## src/rtl/saci_pkg.sv

```systemverilog
// saci_pkg: shared definitions for the SACI master.
// Holds FSM state codes, the response status enum and frame-length helpers.
package saci_pkg;

    localparam logic [2:0] S_IDLE    = 3'd0;
    localparam logic [2:0] S_SEND    = 3'd1;
    localparam logic [2:0] S_WAIT    = 3'd2;
    localparam logic [2:0] S_RECOVER = 3'd3;
    localparam logic [2:0] S_RECV    = 3'd4;
    localparam logic [2:0] S_DONE    = 3'd5;

    typedef enum logic [1:0] {
        ST_OK        = 2'd0,
        ST_TIMEOUT   = 2'd1,
        ST_ECHO_ERR  = 2'd2,
        ST_BAD_SLAVE = 2'd3
    } saci_status_e;

    // Index width that stays at least one bit for degenerate sizes.
    function automatic int f_w(input int n);
        return (n > 1) ? $clog2(n) : 1;
    endfunction

    // Header: start bit, rw bit, command, address.
    function automatic int f_hdr_len(input int cmd_w, input int addr_w);
        return 2 + cmd_w + addr_w;
    endfunction

    function automatic int f_req_len(input logic wr, input int cmd_w,
                                     input int addr_w, input int data_w);
        return wr ? f_hdr_len(cmd_w, addr_w) + data_w
                  : f_hdr_len(cmd_w, addr_w);
    endfunction

    // Response length counts the slave's start bit.
    function automatic int f_rsp_len(input logic wr, input int cmd_w,
                                     input int addr_w, input int data_w);
        return wr ? f_hdr_len(cmd_w, addr_w)
                  : f_hdr_len(cmd_w, addr_w) + data_w;
    endfunction

endpackage

```

## src/rtl/saci_clk_gen.sv

```systemverilog
// saci_clk_gen: free-running SACI clock divider (low then high, g_clk_half each).
// Ports: clk_i/reset_i in; saci_clk_o, fall_tick_o, rise_tick_o out.
module saci_clk_gen
    import saci_pkg::*;
#(
    parameter int g_clk_half = 2
) (
    input  logic clk_i,
    input  logic reset_i,
    output logic saci_clk_o,
    output logic fall_tick_o,
    output logic rise_tick_o
);

    localparam int CW = f_w(g_clk_half);
    localparam logic [CW-1:0] LAST = CW'(g_clk_half - 1);

    logic [CW-1:0] cnt_q, cnt_d;
    logic          clk_q, clk_d;
    logic          wrap;

    always_comb begin
        wrap  = (cnt_q == LAST);
        cnt_d = wrap ? '0 : cnt_q + 1'b1;
        clk_d = wrap ? ~clk_q : clk_q;
    end

    always_ff @(posedge clk_i) begin
        if (reset_i) begin
            cnt_q <= '0;
            clk_q <= 1'b0;
        end else begin
            cnt_q <= cnt_d;
            clk_q <= clk_d;
        end
    end

    // Ticks flag the cycle whose closing edge toggles saci_clk_o, so logic
    // acting on a tick updates on the same edge as the SACI clock.
    assign saci_clk_o  = clk_q;
    assign fall_tick_o = wrap & clk_q;
    assign rise_tick_o = wrap & ~clk_q;

endmodule

```

## src/rtl/saci_master_ctrl.sv

```systemverilog
// saci_master_ctrl: SACI master; serialises frames, checks the echoed header,
// retries a stuck slave. Ports: req_* handshake in, rsp_* status out, saci_* pins.
module saci_master_ctrl
    import saci_pkg::*;
#(
    parameter int g_cmd_w      = 7,
    parameter int g_addr_w     = 12,
    parameter int g_data_w     = 32,
    parameter int g_num_slaves = 3,
    parameter int g_clk_half   = 2,
    parameter int g_timeout    = 100,
    parameter int g_retries    = 3,
    parameter int g_recover    = 4
) (
    input  logic                             clk_i,
    input  logic                             reset_i,
    input  logic                             req_valid_i,
    output logic                             req_ready_o,
    input  logic                             req_write_i,
    input  logic [f_w(g_num_slaves)-1:0]     req_slave_i,
    input  logic [g_cmd_w-1:0]               req_cmd_i,
    input  logic [g_addr_w-1:0]              req_addr_i,
    input  logic [g_data_w-1:0]              req_wdata_i,
    output logic                             rsp_valid_o,
    output logic [g_data_w-1:0]              rsp_rdata_o,
    output logic [1:0]                       rsp_status_o,
    output logic [f_w(g_retries+1)-1:0]      rsp_retries_o,
    output logic                             busy_o,
    output logic                             saci_clk_o,
    output logic                             saci_cmd_o,
    output logic [g_num_slaves-1:0]          saci_sel_n_o,
    input  logic                             saci_rsp_i
);

    localparam int HL  = f_hdr_len(g_cmd_w, g_addr_w);
    localparam int EW  = HL - 1;
    localparam int TXW = HL + g_data_w;
    localparam int RXW = EW + g_data_w;
    localparam int SW  = f_w(g_num_slaves);
    localparam int RW  = f_w(g_retries + 1);
    localparam int BW  = f_w(TXW + 1);
    localparam int REC = g_recover * 2 * g_clk_half;
    localparam int TW  = f_w(((g_timeout > REC) ? g_timeout : REC) + 1);

    localparam logic [BW-1:0] REQ_WR =
        BW'(f_req_len(1'b1, g_cmd_w, g_addr_w, g_data_w));
    localparam logic [BW-1:0] REQ_RD =
        BW'(f_req_len(1'b0, g_cmd_w, g_addr_w, g_data_w));
    localparam logic [BW-1:0] RSP_WR =
        BW'(f_rsp_len(1'b1, g_cmd_w, g_addr_w, g_data_w));
    localparam logic [BW-1:0] RSP_RD =
        BW'(f_rsp_len(1'b0, g_cmd_w, g_addr_w, g_data_w));
    localparam logic [TW-1:0] TO_LAST  = TW'(g_timeout - 1);
    localparam logic [TW-1:0] REC_LAST = TW'(REC - 1);

    logic [2:0]              state_q, state_d;
    logic                    write_q, write_d;
    logic [SW-1:0]           slave_q, slave_d;
    logic [g_cmd_w-1:0]      cmd_q, cmd_d;
    logic [g_addr_w-1:0]     addr_q, addr_d;
    logic [g_data_w-1:0]     wdata_q, wdata_d;
    logic [TXW-1:0]          tx_q, tx_d;
    logic [RXW-2:0]          rx_q, rx_d;
    logic [BW-1:0]           cnt_q, cnt_d;
    logic [TW-1:0]           tmr_q, tmr_d;
    logic [RW-1:0]           retry_q, retry_d;
    logic [g_num_slaves-1:0] sel_n_q, sel_n_d;
    logic                    mosi_q, mosi_d;
    logic                    rsp_valid_q, rsp_valid_d;
    logic [g_data_w-1:0]     rsp_rdata_q, rsp_rdata_d;
    saci_status_e            rsp_status_q, rsp_status_d;
    logic [RW-1:0]           rsp_retries_q, rsp_retries_d;

    logic                    fall_tick, rise_tick;
    logic                    good_slave;
    logic [g_data_w-1:0]     in_wdata;
    logic [TXW-1:0]          in_frame, q_frame;
    logic [BW-1:0]           req_len, rsp_len;
    logic [RXW-1:0]          rx_nxt;
    logic [EW-1:0]           exp_hdr, got_hdr;

    saci_clk_gen #(
        .g_clk_half  (g_clk_half)
    ) u_clk_gen (
        .clk_i       (clk_i),
        .reset_i     (reset_i),
        .saci_clk_o  (saci_clk_o),
        .fall_tick_o (fall_tick),
        .rise_tick_o (rise_tick)
    );

    always_comb begin
        good_slave = (int'(req_slave_i) < g_num_slaves);
        in_wdata   = req_write_i ? req_wdata_i : '0;
        in_frame   = {1'b1, req_write_i, req_cmd_i, req_addr_i, in_wdata};
        q_frame    = {1'b1, write_q, cmd_q, addr_q, wdata_q};
        req_len    = write_q ? REQ_WR : REQ_RD;
        rsp_len    = write_q ? RSP_WR : RSP_RD;
        rx_nxt     = {rx_q, saci_rsp_i};
        exp_hdr    = {write_q, cmd_q, addr_q};
        // Write echoes end in the header; read echoes lead with it.
        got_hdr    = write_q ? rx_nxt[EW-1:0] : rx_nxt[RXW-1 -: EW];

        state_d       = state_q;
        write_d       = write_q;
        slave_d       = slave_q;
        cmd_d         = cmd_q;
        addr_d        = addr_q;
        wdata_d       = wdata_q;
        tx_d          = tx_q;
        rx_d          = rx_q;
        cnt_d         = cnt_q;
        tmr_d         = tmr_q;
        retry_d       = retry_q;
        sel_n_d       = sel_n_q;
        mosi_d        = mosi_q;
        rsp_valid_d   = 1'b0;
        rsp_rdata_d   = rsp_rdata_q;
        rsp_status_d  = rsp_status_q;
        rsp_retries_d = rsp_retries_q;

        case (state_q)
            S_IDLE: begin
                if (req_valid_i) begin
                    write_d = req_write_i;
                    slave_d = req_slave_i;
                    cmd_d   = req_cmd_i;
                    addr_d  = req_addr_i;
                    wdata_d = in_wdata;
                    tx_d    = in_frame;
                    cnt_d   = '0;
                    tmr_d   = '0;
                    retry_d = '0;
                    if (good_slave) begin
                        state_d = S_SEND;
                        for (int i = 0; i < g_num_slaves; i++) begin
                            sel_n_d[i] = (int'(req_slave_i) != i);
                        end
                    end else begin
                        // Pulse comes from DONE one cycle later.
                        state_d       = S_DONE;
                        rsp_status_d  = ST_BAD_SLAVE;
                        rsp_rdata_d   = '0;
                        rsp_retries_d = '0;
                    end
                end
            end
            S_SEND: begin
                if (fall_tick) begin
                    if (cnt_q == req_len) begin
                        mosi_d  = 1'b0;
                        state_d = S_WAIT;
                        cnt_d   = '0;
                        tmr_d   = '0;
                    end else begin
                        mosi_d = tx_q[TXW-1];
                        tx_d   = {tx_q[TXW-2:0], 1'b0};
                        cnt_d  = cnt_q + 1'b1;
                    end
                end
            end
            S_WAIT: begin
                if (rise_tick) begin
                    if (saci_rsp_i) begin
                        state_d = S_RECV;
                        cnt_d   = BW'(1);
                        rx_d    = '0;
                    end else if (tmr_q == TO_LAST) begin
                        tmr_d = '0;
                        if (int'(retry_q) < g_retries) begin
                            state_d = S_RECOVER;
                            sel_n_d = '1;
                        end else begin
                            state_d       = S_DONE;
                            sel_n_d       = '1;
                            rsp_valid_d   = 1'b1;
                            rsp_status_d  = ST_TIMEOUT;
                            rsp_rdata_d   = '0;
                            rsp_retries_d = retry_q;
                        end
                    end else begin
                        tmr_d = tmr_q + 1'b1;
                    end
                end
            end
            S_RECOVER: begin
                if (tmr_q == REC_LAST) begin
                    state_d = S_SEND;
                    retry_d = retry_q + 1'b1;
                    tx_d    = q_frame;
                    cnt_d   = '0;
                    tmr_d   = '0;
                    for (int i = 0; i < g_num_slaves; i++) begin
                        sel_n_d[i] = (int'(slave_q) != i);
                    end
                end else begin
                    tmr_d = tmr_q + 1'b1;
                end
            end
            S_RECV: begin
                if (rise_tick) begin
                    rx_d  = rx_nxt[RXW-2:0];
                    cnt_d = cnt_q + 1'b1;
                    if (cnt_q + 1'b1 == rsp_len) begin
                        state_d       = S_DONE;
                        sel_n_d       = '1;
                        rsp_valid_d   = 1'b1;
                        rsp_retries_d = retry_q;
                        rsp_status_d  = (got_hdr == exp_hdr) ? ST_OK
                                                             : ST_ECHO_ERR;
                        rsp_rdata_d   = write_q ? '0 : rx_nxt[g_data_w-1:0];
                    end
                end
            end
            S_DONE: begin
                sel_n_d = '1;
                if (rsp_valid_q) begin
                    state_d = S_IDLE;
                end else begin
                    rsp_valid_d = 1'b1;
                end
            end
            default: begin
                state_d = S_IDLE;
                sel_n_d = '1;
                mosi_d  = 1'b0;
            end
        endcase
    end

    always_ff @(posedge clk_i) begin
        if (reset_i) begin
            state_q       <= S_IDLE;
            write_q       <= 1'b0;
            slave_q       <= '0;
            cmd_q         <= '0;
            addr_q        <= '0;
            wdata_q       <= '0;
            tx_q          <= '0;
            rx_q          <= '0;
            cnt_q         <= '0;
            tmr_q         <= '0;
            retry_q       <= '0;
            sel_n_q       <= '1;
            mosi_q        <= 1'b0;
            rsp_valid_q   <= 1'b0;
            rsp_rdata_q   <= '0;
            rsp_status_q  <= ST_OK;
            rsp_retries_q <= '0;
        end else begin
            state_q       <= state_d;
            write_q       <= write_d;
            slave_q       <= slave_d;
            cmd_q         <= cmd_d;
            addr_q        <= addr_d;
            wdata_q       <= wdata_d;
            tx_q          <= tx_d;
            rx_q          <= rx_d;
            cnt_q         <= cnt_d;
            tmr_q         <= tmr_d;
            retry_q       <= retry_d;
            sel_n_q       <= sel_n_d;
            mosi_q        <= mosi_d;
            rsp_valid_q   <= rsp_valid_d;
            rsp_rdata_q   <= rsp_rdata_d;
            rsp_status_q  <= rsp_status_d;
            rsp_retries_q <= rsp_retries_d;
        end
    end

    assign req_ready_o   = (state_q == S_IDLE);
    assign busy_o        = (state_q != S_IDLE);
    assign rsp_valid_o   = rsp_valid_q;
    assign rsp_rdata_o   = rsp_rdata_q;
    assign rsp_status_o  = rsp_status_q;
    assign rsp_retries_o = rsp_retries_q;
    assign saci_cmd_o    = mosi_q;
    assign saci_sel_n_o  = sel_n_q;

endmodule

```

## config.mk

```make
export PLATFORM = ihp-sg13g2
export DESIGN_NAME = saci_master_ctrl
export DESIGN_NICKNAME = d
export VERILOG_FILES = /design/src/rtl/saci_pkg.sv /design/src/rtl/saci_clk_gen.sv /design/src/rtl/saci_master_ctrl.sv
export SDC_FILE = /design/constraint.sdc
export NUM_CORES = 1
export LEC_CHECK = 0
export ABC_AREA = 1
export BUFFER_PORTS_ARGS = -buffer_cell sg13g2_buf_4
export CAP_MARGIN = 40
export CORE_MARGIN = 22
export CORE_UTILIZATION = 30
export CTS_CLUSTER_SIZE = 5
export DETAILED_ROUTE_END_ITERATION = 10
export GPL_ROUTABILITY_DRIVEN = 0
export HOLD_SLACK_MARGIN = 0.1
export SYNTH_ARGS = -nofsm -noshare
export SYNTH_HDL_FRONTEND = slang
export SYNTH_SLANG_ARGS = --single-unit
export TNS_END_PERCENT = 5
```

## constraint.sdc

```tcl
create_clock -name clk_i -period 1.35 [get_ports clk_i]
set_input_delay 0.0675 -clock clk_i [delete_from_list [all_inputs] [get_ports clk_i]]
set_output_delay 0.0675 -clock clk_i [all_outputs]
set_load 0.02 [all_outputs]
```

==> metrics.md, run 1 <==
| Metric | Value |
|---|---|
| Top-area cell type share of the netlist area | 0.515 |
| WL per Instance | 24.1 um |
| Most instantiated library cell after synthesis | a21oi_1 |
| Final net count | 2033 |
| Pins over their fanout limit | 0 |
| TritonCTS buffer count | between 50 and 60 |
| Die Area | 94600 sq um |
| Grt total ovfl | 0 |
| RSZ-0062 raised after global routing | true |
| CTS HTree Levels | 3 |
| CP endpoint kind | flop |
| Filler Cell Count | between 4k and 5k |
| Metal4 Usage GRT | 0.0000909 |
| Buf/Inv on CP | 7 |
| Synth top area cells | dfrbpq_1 (51%), a21oi_1 (10%), nand2_1 (7.0%) |
| Status | finished clean |
| Switch Pwr | between 6 and 7 mW |
| Combinational Power Share | 0.289 |
| Hold_ws | between 0.2 and 0.25 ns |
| Tapcell Cnt | 0 |
| Mapped Avg Cell Area | about 15 sq um |
| Reg power frac | 0.413 |
| Port bufs | 101 |
| Via Count | between 10k and 15k |
| Number of sinks on the clock net | 219 |
| R2r endpoint | cnt_q[4] |
| IR drop worst, VDD | about 22 mV |
| Number of global-route vias before repair | roughly 11k |
| WHS Path Cells | 5 |
| Number of diodes | 0 |
| Hold path startpoint | req_valid_i |
| Syn-to-layout area delta | 41.4% |
| Overall track demand over capacity in global routing | 0.0648 |
| LEAKAGE | around 2700 nW |
| Req. time, crit path | between 1.5 and 2 ns |
| Pre-Repair DR Iteration Count | 4 |
| Largest net degree at the start of global routing | 9 |
| Final ANT Viol Nets | 0 |
| Total Power | around 27 mW |
| Metal3 Use GR | 0.115 |
| Mapped Cells | between 1k and 1.5k |
| Sw frac | 0.259 |
| Hpwl dp | 37.1 mm |
| Hold endpoint | slave_q[1] |
| HP Class | in2reg |
| R2R Setup Slk | just under 0.0002 ns |
| Period utilization | 1.00 |
| Final Max Tran Viols | 0 |
| Clk Tree Root Cell | buf_8 |
| Startpoint Class | flop |
| Die W | 308 um |
| Drc violations | 0 |
| Cell row count | ~70 |
| Core area | around 69000 sq um |
| Metal4 routed WL | 1.03 mm |
| Metal2 usage | 0.147 |
| Clk Latency, worst-skew pair | ~0.32 ns |
| Clock Skews | ~0.0073 ns |
| CP max FO | 6 |
| GRT Max-Usage Layer | Metal2 |
| Clock buffer depth | 3 |
| Initial antenna violation count | 0 |
| WL final | approximately 48 mm |
| Clk pwr share | 0.297 |
| Metal2 WL | 23.9 mm |
| Mapped Area | around 21000 sq um |
| Slowest stage delay, CP | between 0.2 and 0.25 ns |
| Crit path cell chain | inv_2 > nor2_2 > nand2_2 > buf_1 > nor2_2 > buf_2 > inv_1 > nand2_1 > nor3_2 > buf_8 > inv_8 > buf_1 > nand2_1 > a21oi_1 |
| Int Pwr | approximately 20 mW |
| Clk slew on worst S/H paths | about 0.020 ns |
| DR iter-0 viols | 487 |
| Sequential element share of the synthesized area | 0.515 |
| I/O pin count | 102 |
| Commonest cells post-synth | a21oi_1 (229), dfrbpq_1 (219), nand2_1 (200), nor2_1 (168), nand3_1 (132) |
| Post-synthesis register bit count | between 200 and 250 |
| Slowest CP cell | dfrbpq_2 |
| First-pass GRT wire length | 73.0 mm |
| Syn. warnings | 1 |
| Vias per cell | around 5.5 |
| Max Clk Rate | roughly 740 MHz |
| Worst-Margin Slew | between 0.2 and 0.3 ns |
| Worst r2r path cells | 14 |
| CTS tree | built |
| Max-Cap Viols | 0 |
| Worst relative slew slack | 0.886 |
| Finished Core Util | 0.429 |
| Layout cell share with drive strength beyond 1 | 0.198 |
| Type of the worst setup path | reg2reg |
| Die Height | between 300 and 400 um |
| CP top delay family | buffers and inverters |
| Ys flop type | dfrbpq_1 |
| Tmin final | around 1.3 ns |
| Leading area contributor after synthesis | dfrbpq_1 |
| Metal3 WL | approximately 23 mm |
| Endpoints failing setup | 0 |
| Final Hold Violating Endpoints | 0 |
| Pwr Density | 906 nW/um^2 |
| Worst R2R Start | state_q[1] |
| Starting density of the core | 0.303 |
| Netlist cell types | 30 |
| Crit path arrival time | 1.54 ns |
## placed cells by master (no fill, tap or decap), types with 2 or more instances in the layout
cell | Yosys | layout
tiehi | 1 | 219
o21ai_1 | 92 | 92
nor3_2 | 3 | 15
nor2_1 | 168 | 147
dfrbpq_2 | 0 | 8
nor2_2 | 8 | 29
inv_8 | 0 | 2
inv_4 | 4 | 4
nand3_1 | 132 | 132
inv_1 | 65 | 63
buf_2 | 23 | 44
buf_1 | 61 | 163
dlygate4sd3_1 | 0 | 56
dfrbpq_1 | 219 | 211
buf_8 | 14 | 53
buf_4 | 12 | 112
a21oi_1 | 229 | 197
a22oi_1 | 52 | 52
nand2b_1 | 3 | 3
a21oi_2 | 1 | 33
nor2b_2 | 1 | 13
nand3b_1 | 4 | 4
xnor2_1 | 9 | 9
nor3_1 | 48 | 36
buf_16 | 1 | 53
nand2_1 | 200 | 186
nor2b_1 | 25 | 13
nand2_2 | 4 | 18
inv_2 | 6 | 7
## cell families after synthesis
logic type      Yosys count  synth area share
buf+inv                 186            0.0788
simple gates            598             0.231
flops                   219             0.515
other cells               1          0.000348
xor+xnor                 10           0.00696
compound gates          375             0.168
## area by class of cell
| type | count | area [sq um] | share of cell area |
|---|---|---|---|
| Timing Repair Buffer | 424 | 5390 | 0.183 |
| Tie cell | 219 | 1590 | 0.0539 |
| Sequential cell | 219 | 10700 | 0.364 |
| Clock buffer | 57 | 2390 | 0.0810 |
| Clock inverter | 1 | 5.44 | 0.000185 |
| Inverter | 75 | 468 | 0.0159 |
| Multi-Input combinational cell | 983 | 8900 | 0.302 |
## metrics by stage
step                TNS, ns  instances  worst slack (ns)  cell area [sq um]
floorplan                 0       1607             0.109              22400
global placement      -1.36       1845           -0.0780              25100
finish                    0       1978          0.000199              29500
CTS                       0       1966           0.00156              28600
global route          -3.43       1978           -0.0795              29500
detailed placement    -5.09       1849            -0.249              25100
## worst max-delay path by stage
| stage | from | to | slack [ns] | depth (start not counted) |
|---|---|---|---|---|
| 2_1_floorplan | state_q[2] | addr_q[11] | 0.11 | 11 |
| 3_3_place_gp | cnt_q[3] | tx_q[48] | -0.08 | 12 |
| 3_5_place_dp | cnt_q[3] | tx_q[48] | -0.25 | 13 |
| 4_1_cts | tmr_q[0] | tx_q[11] | 0.002 | 13 |
| 5_1_grt | state_q[2] | tmr_q[4] | -0.08 | 12 |
| 6_report | state_q[1] | cnt_q[4] | 0.0002 | 14 |
## power by group through the flow
stage / Sequential [mW] / Combinational, mW / Clock [mW]
after detailed placement: 11.1 / 6.28 / 0
after floorplan: 11.1 / 3.71 / 0
after global routing: 11.1 / 8.40 / 8.27
after global placement: 11.1 / 6.16 / 0
after CTS: 11.0 / 6.67 / 8.01
final: 11.0 / 7.73 / 7.94
## state kept, by name (all words and copies together) (netlist names), 6 cells and up
name,count
wdata_q,32
tmr_q,7
rsp_rdata_o,32
tx_q,53
rx_q,51
cnt_q,6
cmd_q,7
addr_q,12
## metal layers
metal,vias up,part of all wire
Metal4,0,0.022
Metal5,-,0
Metal1,5838,-
Metal2,4838,0.50
Metal3,209,0.48
## timing repair
| item | 4_1_cts | 5_1_grt |
|---|---|---|
| setup buffers | 5 | 13 |
| pin swaps | 9 | 22 |
| hold buffers | 56 | 0 |
| endpoints found under the setup margin | 78 | 178 |
| cloned | 0 | 0 |
| gates resized for setup | 35 | 149 |
| hold endpoints to repair | 116 | 0 |
## worst min-delay path, delay by kind of cell
kind | cells | cell delay, ns
simple gates | 1 | 0.09
buf+inv | 3 | 0.25
compound gates | 1 | 0.08
No activity file was read; power rests on OpenSTA's default activity.
==> inputs of run 2 (changes only) <==
--- a/config.mk
+++ b/config.mk
@@ -8,6 +8,7 @@
 export ABC_AREA = 1
 export BUFFER_PORTS_ARGS = -buffer_cell sg13g2_buf_4
 export CAP_MARGIN = 40
+export CORE_ASPECT_RATIO = 0.9
 export CORE_MARGIN = 22
 export CORE_UTILIZATION = 30
 export CTS_CLUSTER_SIZE = 5
==> run 2 against run 1 <==
Effect of this change: the flow now finishes with violations (setup timing); final cell count down 0.96%; global-route usage down 0.11 points; clock power up 7.9%; die area barely moved; register-to-register slack got worse by 0.07 ns; via count shrank 0.47%; setup slack worse by 0.074 ns.
==> metrics.md, run 2 (synthesis results as in run 1) <==
| Metric | Value |
|---|---|
| Status | complete, but fails checks |
| Failing checks | setup timing |
| Setup TNS | -0.329 ns |
| Commonest cells after routing, fill and taps aside | a21oi_1 (220), tiehi (219), dfrbpq_1 (214) |
| Clk slew on worst S/H paths | around 0.02 ns |
| I/O pin count | slightly above 100 |
| Metal4 routed WL | 1.04 mm |
| Type of the worst setup path | reg2reg |
| Slowest CP cell | dfrbpq_2 |
| CTS tree | built |
| Vias per cell | 5.53 |
| Worst R2R Start | state_q[1] |
| Drc violations | 0 |
| R2r endpoint | rsp_rdata_o[8] |
| Filler Cell Count | between 4k and 5k |
| Largest net degree at the start of global routing | 9 |
| Biggest regs | tx_q: 53 flops, rx_q: 51 flops |
| Die W | about 320 um |
| Final net count | 2014 |
| CTS HTree Levels | 3 |
| Commonest non-fill, non-tap cell in the layout | a21oi_1 |
| DR iter-0 viols | between 500 and 600 |
| Cell row count | between 60 and 70 |
| Hold endpoint | wdata_q[4] |
| Number of sinks on the clock net | 219 |
| Grt total ovfl | 0 |
| Finished Core Util | 0.429 |
| Pins over their fanout limit | 0 |
| Starting density of the core | 0.306 |
| Max-Cap Viols | 0 |
| Clk Tree Root Cell | buf_16 |
| Metal3 WL | 23.8 mm |
| Port bufs | 101 |
| Top Metal Used | Metal4 |
| Hold path startpoint | req_valid_i |
| Period utilization | 1.05 |
| Overall track demand over capacity in global routing | 0.0637 |
| Metal2 WL | ~22 mm |
| Die Area | ~95000 sq um |
| Pre-Repair DR Iteration Count | 4 |
| Die Height | ~290 um |
| Startpoint Class | flop |
| CP endpoint kind | flop |
| Reg with most FFs | tx_q |
| R2R Setup Slk | -0.07 ns |
| Final ANT Viol Nets | 0 |
| Worst relative slew slack | 0.879 |
| Req. time, crit path | about 1.5 ns |
| Slowest stage delay, CP | roughly 0.20 ns |
| Endpoints failing setup | 30 |
| Worst-Margin Slew | about 0.3 ns |
| LEAKAGE | roughly 2600 nW |
| Setup WS post-layout | -0.0739 ns |
| Crit path arrival time | around 1.6 ns |
| Pwr Density | slightly above 900 nW/um^2 |
| WL final | ~47 mm |
| Number of diodes | 0 |
| IR drop worst, VDD | approximately 14 mV |
| Final Max Tran Viols | 0 |
| Via Count | between 10k and 15k |
| Max Clk Rate | 702 MHz |
| RSZ-0062 raised after global routing | true |
| Worst r2r path cells | 13 |
| HP Class | in2reg |
| Layout cell share with drive strength beyond 1 | 0.172 |
| Most frequent CP cell | nor2_2 |
| Clk Latency, worst-skew pair | approximately 0.27 ns |
| Hpwl dp | approximately 36 mm |
| Clock buffer depth | 3 |
| Number of global-route vias before repair | 11.2k |
| Tmin final | 1.42 ns |
| Clock Skews | ~0.0065 ns |
| First-pass GRT wire length | roughly 70 mm |
| CP max FO | 8 |
| Core area | 68200 sq um |
| WHS Path Cells | 6 |
| TritonCTS buffer count | 53 |
| Crit path cell chain | inv_2 > nor2_2 > nand2_2 > nor2_2 > nor2_2 > nand3_1 > nor2_2 > nand2_2 > buf_8 > inv_16 > buf_16 > nor2_1 > nor3_1 |
| Final Hold Violating Endpoints | 0 |
| Syn-to-layout area delta | 40.3% |
| WL per Instance | 23.8 um |
| Initial antenna violation count | 0 |
| Number of flip-flops in the largest register | between 50 and 60 |
| Tapcell Cnt | 0 |
run 2: cell types whose count changed in the layout (fill, tap and decap cells not counted), sizes merged:
cell / before / now
buf: 425 / 406
run 2: layout make-up:
type | instances | area [sq um] | share of cell area
Inverter | 75 | 468 | 0.0160
Sequential cell | 219 | 10700 | 0.367
Multi-Input combinational cell | 983 | 8740 | 0.299
Tie cell | 219 | 1590 | 0.0543
Timing Repair Buffer | 405 | 5120 | 0.175
Clock inverter | 1 | 5.44 | 0.000186
Clock buffer | 57 | 2590 | 0.0884
run 2: critical path: cells and delay by family (launching register included):
kind                   cells  cell delay (ns)
flip-flops                 1             0.20
AND/OR/NAND/NOR            9             0.79
buffers and inverters      4             0.28
run 2: metal layers:
layer	up-vias	GRT usage
Metal1	5812	-
Metal5	-	0
Metal2	4831	0.135
Metal4	0	0.000681
Metal3	191	0.120
run 2: worst max-delay path by stage:
stage	to	slack (ns)	startpoint
floorplan	addr_q[11]	0.11	state_q[2]
global placement	tx_q[15]	-0.03	state_q[1]
detailed placement	tx_q[15]	-0.09	state_q[1]
CTS	tx_q[43]	-0.03	state_q[1]
global route	rsp_rdata_o[8]	-0.16	state_q[1]
finish	rsp_rdata_o[8]	-0.07	state_q[1]
run 2: power by group:
part	internal, mW	switching (mW)
clock network	6.12	2.45
registers	10.5	0.548
logic	3.34	3.85
total	20.0	6.85
run 2: through the flow:
step           worst slack, ns  area, sq um  hold WS (ns)  power [mW]  std cells
3_3_place_gp           -0.0344        25000         0.241        17.3       1831
6_report               -0.0739        29200         0.218        26.8       1959
4_1_cts                -0.0324        28600         0.226        26.1       1948
2_1_floorplan            0.109        22400         0.167        14.8       1607
3_5_place_dp           -0.0867        25000         0.242        17.4       1833
5_1_grt                 -0.156        29200         0.217        27.9       1959
run 2: what timing repair did:
item                                    CTS  global route
setup buffers                             1            11
pin swaps                                 3            19
endpoints found under the setup margin   60           168
gates resized for setup                  11            94
gates cloned                              0             0
endpoints found under the hold margin   101             0
hold buffers                             56             0
==> inputs of run 3 (changes only) <==
--- a/config.mk
+++ b/config.mk
@@ -15,6 +15,7 @@
 export DETAILED_ROUTE_END_ITERATION = 10
 export GPL_ROUTABILITY_DRIVEN = 0
 export HOLD_SLACK_MARGIN = 0.1
+export RECOVER_POWER = 100
 export SYNTH_ARGS = -nofsm -noshare
 export SYNTH_HDL_FRONTEND = slang
 export SYNTH_SLANG_ARGS = --single-unit
==> run 3 against run 2 <==
Effect of this change: the run still ends with setup timing unresolved; combinational power is 3.1% lower; non-clock buffer count did not move; wire length barely moved; sequential power barely moved; maximum frequency down 0.71%; sequential share of layout area grew 0.38 points; highest routed layer is now Metal5; utilization is 0.44 points lower; design area shrank 1.0%; first-iteration DRC count shrank 6.6%.
==> metrics.md, run 3 (synthesis results as in run 1) <==
| Metric | Value |
|---|---|
| Metal4 routed WL | 891 um |
| Max Clk Rate | approximately 700 MHz |
| Pwr Density | 918 nW/um^2 |
| CTS tree | built |
| Final Hold Violating Endpoints | 0 |
| Layout cell share with drive strength beyond 1 | 0.151 |
| First-pass GRT wire length | 71.9 mm |
| Area of the multi-input gates | 8740 sq um |
| Type of the worst setup path | reg2reg |
| Starting density of the core | 0.306 |
| Number of global-route vias before repair | approximately 11k |
| Req. time, crit path | 1.47 ns |
| Max-Cap Viols | 0 |
| TritonCTS buffer count | between 50 and 60 |
| RSZ-0062 raised after global routing | true |
| Worst slack at placement | -0.0867 ns |
| Die Area | about 95000 sq um |
| Pins over their fanout limit | 0 |
| Setup WS post-layout | -0.0840 ns |
| Metal3 WL | 23.8 mm |
| Syn-to-layout area delta | 38.8% |
| Final ANT Viol Nets | 0 |
| Clock buffer depth | 3 |
| CP max FO | 8 |
| Pre-Repair DR Iteration Count | 4 |
| Setup TNS | -0.399 ns |
| DR iter-0 viols | a little under 500 |
| Hold_ws | ~0.22 ns |
| Overall track demand over capacity in global routing | 0.0637 |
| Startpoint Class | flop |
| Crit path arrival time | 1.55 ns |
| Commonest cells after routing, fill and taps aside | a21oi_1 (220), tiehi (219), dfrbpq_1 (214) |
| Commonest non-fill, non-tap cell in the layout | a21oi_1 |
| Reg with most FFs | tx_q |
| Number of diodes | 0 |
| Cell row count | 65 |
| WL per Instance | 23.8 um |
| Metal2 WL | between 20 and 25 mm |
| I/O pin count | between 100 and 150 |
| CTS HTree Levels | 3 |
| Tmin final | about 1.4 ns |
| CP endpoint kind | flop |
| Failing checks | setup timing |
| Die W | between 300 and 400 um |
| Vias per cell | approximately 5.5 |
| Port bufs | between 100 and 150 |
| Number of flip-flops in the largest register | 53 |
| Grt total ovfl | 0 |
| Clock Skews | 0.00657 ns |
| Final net count | a little over 2k |
| HP Class | in2reg |
| Via Count | 10.8k |
| Worst relative slew slack | 0.873 |
| Largest net degree at the start of global routing | 9 |
| Initial antenna violation count | 0 |
| Status | complete, but fails checks |
| Placed cell count | between 1.5k and 2k |
| Core area | between 60000 and 70000 sq um |
| Worst-Margin Slew | between 0.3 and 0.4 ns |
| Cell Count, Final, Fillers Out | between 1.5k and 2k |
| Endpoints failing setup | 30 |
| Top Metal Used | Metal5 |
| Hpwl dp | between 30 and 40 mm |
| Placed Area | 25000 sq um |
| LEAKAGE | 2650 nW |
| Drc violations | 0 |
| Tapcell Cnt | 0 |
| Clk Tree Root Cell | buf_16 |
| WL final | between 40 and 50 mm |
| Final Max Tran Viols | 0 |
| Number of sinks on the clock net | ~220 |
| Die Height | between 200 and 300 um |
| Design area | 28900 sq um |
| Filler Cell Count | about 4.2k |
| IR drop worst, VDD | ~15 mV |
| Clk Latency, worst-skew pair | ~0.27 ns |
| Period utilization | 1.06 |
| Register area | between 10000 and 15000 sq um |
| Clk slew on worst S/H paths | ~0.02 ns |
| Biggest regs | tx_q: 53 flops, rx_q: 51 flops |
-- run 3: routing by layer --
layer | GRT usage | vias to the layer above
Metal5 | 0 | -
Metal3 | 0.120 | 175
Metal4 | 0.000681 | 2
Metal2 | 0.135 | 4840
Metal1 | - | 5807
-- run 3: layout make-up --
cell class / count / share of cell area
Multi-Input combinational cell: 983 / 0.302
Sequential cell: 219 / 0.371
Tie cell: 219 / 0.0549
Timing Repair Buffer: 405 / 0.167
Clock inverter: 1 / 0.000188
Inverter: 75 / 0.0162
Clock buffer: 57 / 0.0893
-- run 3: path summary, 6_finish.rpt --
path,from,end,slack (ns),cells past startpoint
worst min-delay path,req_valid_i,wdata_q[4],0.22,6
worst min register to register,cnt_q[3],cnt_q[3],0.29,2
worst max register to register,state_q[1],rsp_rdata_o[8],-0.08,13
worst max-delay path,state_q[1],rsp_rdata_o[8],-0.08,13
-- run 3: power by group --
group / switching [mW] / total, mW / internal (mW)
Combinational: 3.85 / 6.97 / 3.12
Clock: 2.45 / 8.57 / 6.12
Sequential: 0.525 / 11.0 / 10.5
Total: 6.82 / 26.6 / 19.8
-- run 3: critical path, cell delays in order, from the launching register on --
cell and delay (ns):
dfrbpq_2 0.20, inv_2 0.04, nor2_2 0.06, nand2_2 0.08
nor2_2 0.06, nor2_2 0.06, nand3_1 0.14, nor2_2 0.11
nand2_2 0.14, buf_8 0.13, inv_16 0.04, buf_16 0.07
nor2_1 0.03, nor3_1 0.12
-- run 3: timing repair --
item                       4_1_cts  5_1_grt
resized for setup               11       94
hold buffers                    56        0
hold endpoints to repair       101        0
pin swaps                        3       19
setup endpoints to repair       60      168
setup buffers                    1       11
-- run 3: through the flow --
step | total power, mW | util
2_1_floorplan | 14.8 | -
3_3_place_gp | 17.3 | 0.367
3_5_place_dp | 17.4 | 0.367
4_1_cts | 26.1 | 0.419
5_1_grt | 27.7 | 0.425
6_report | 26.6 | 0.425
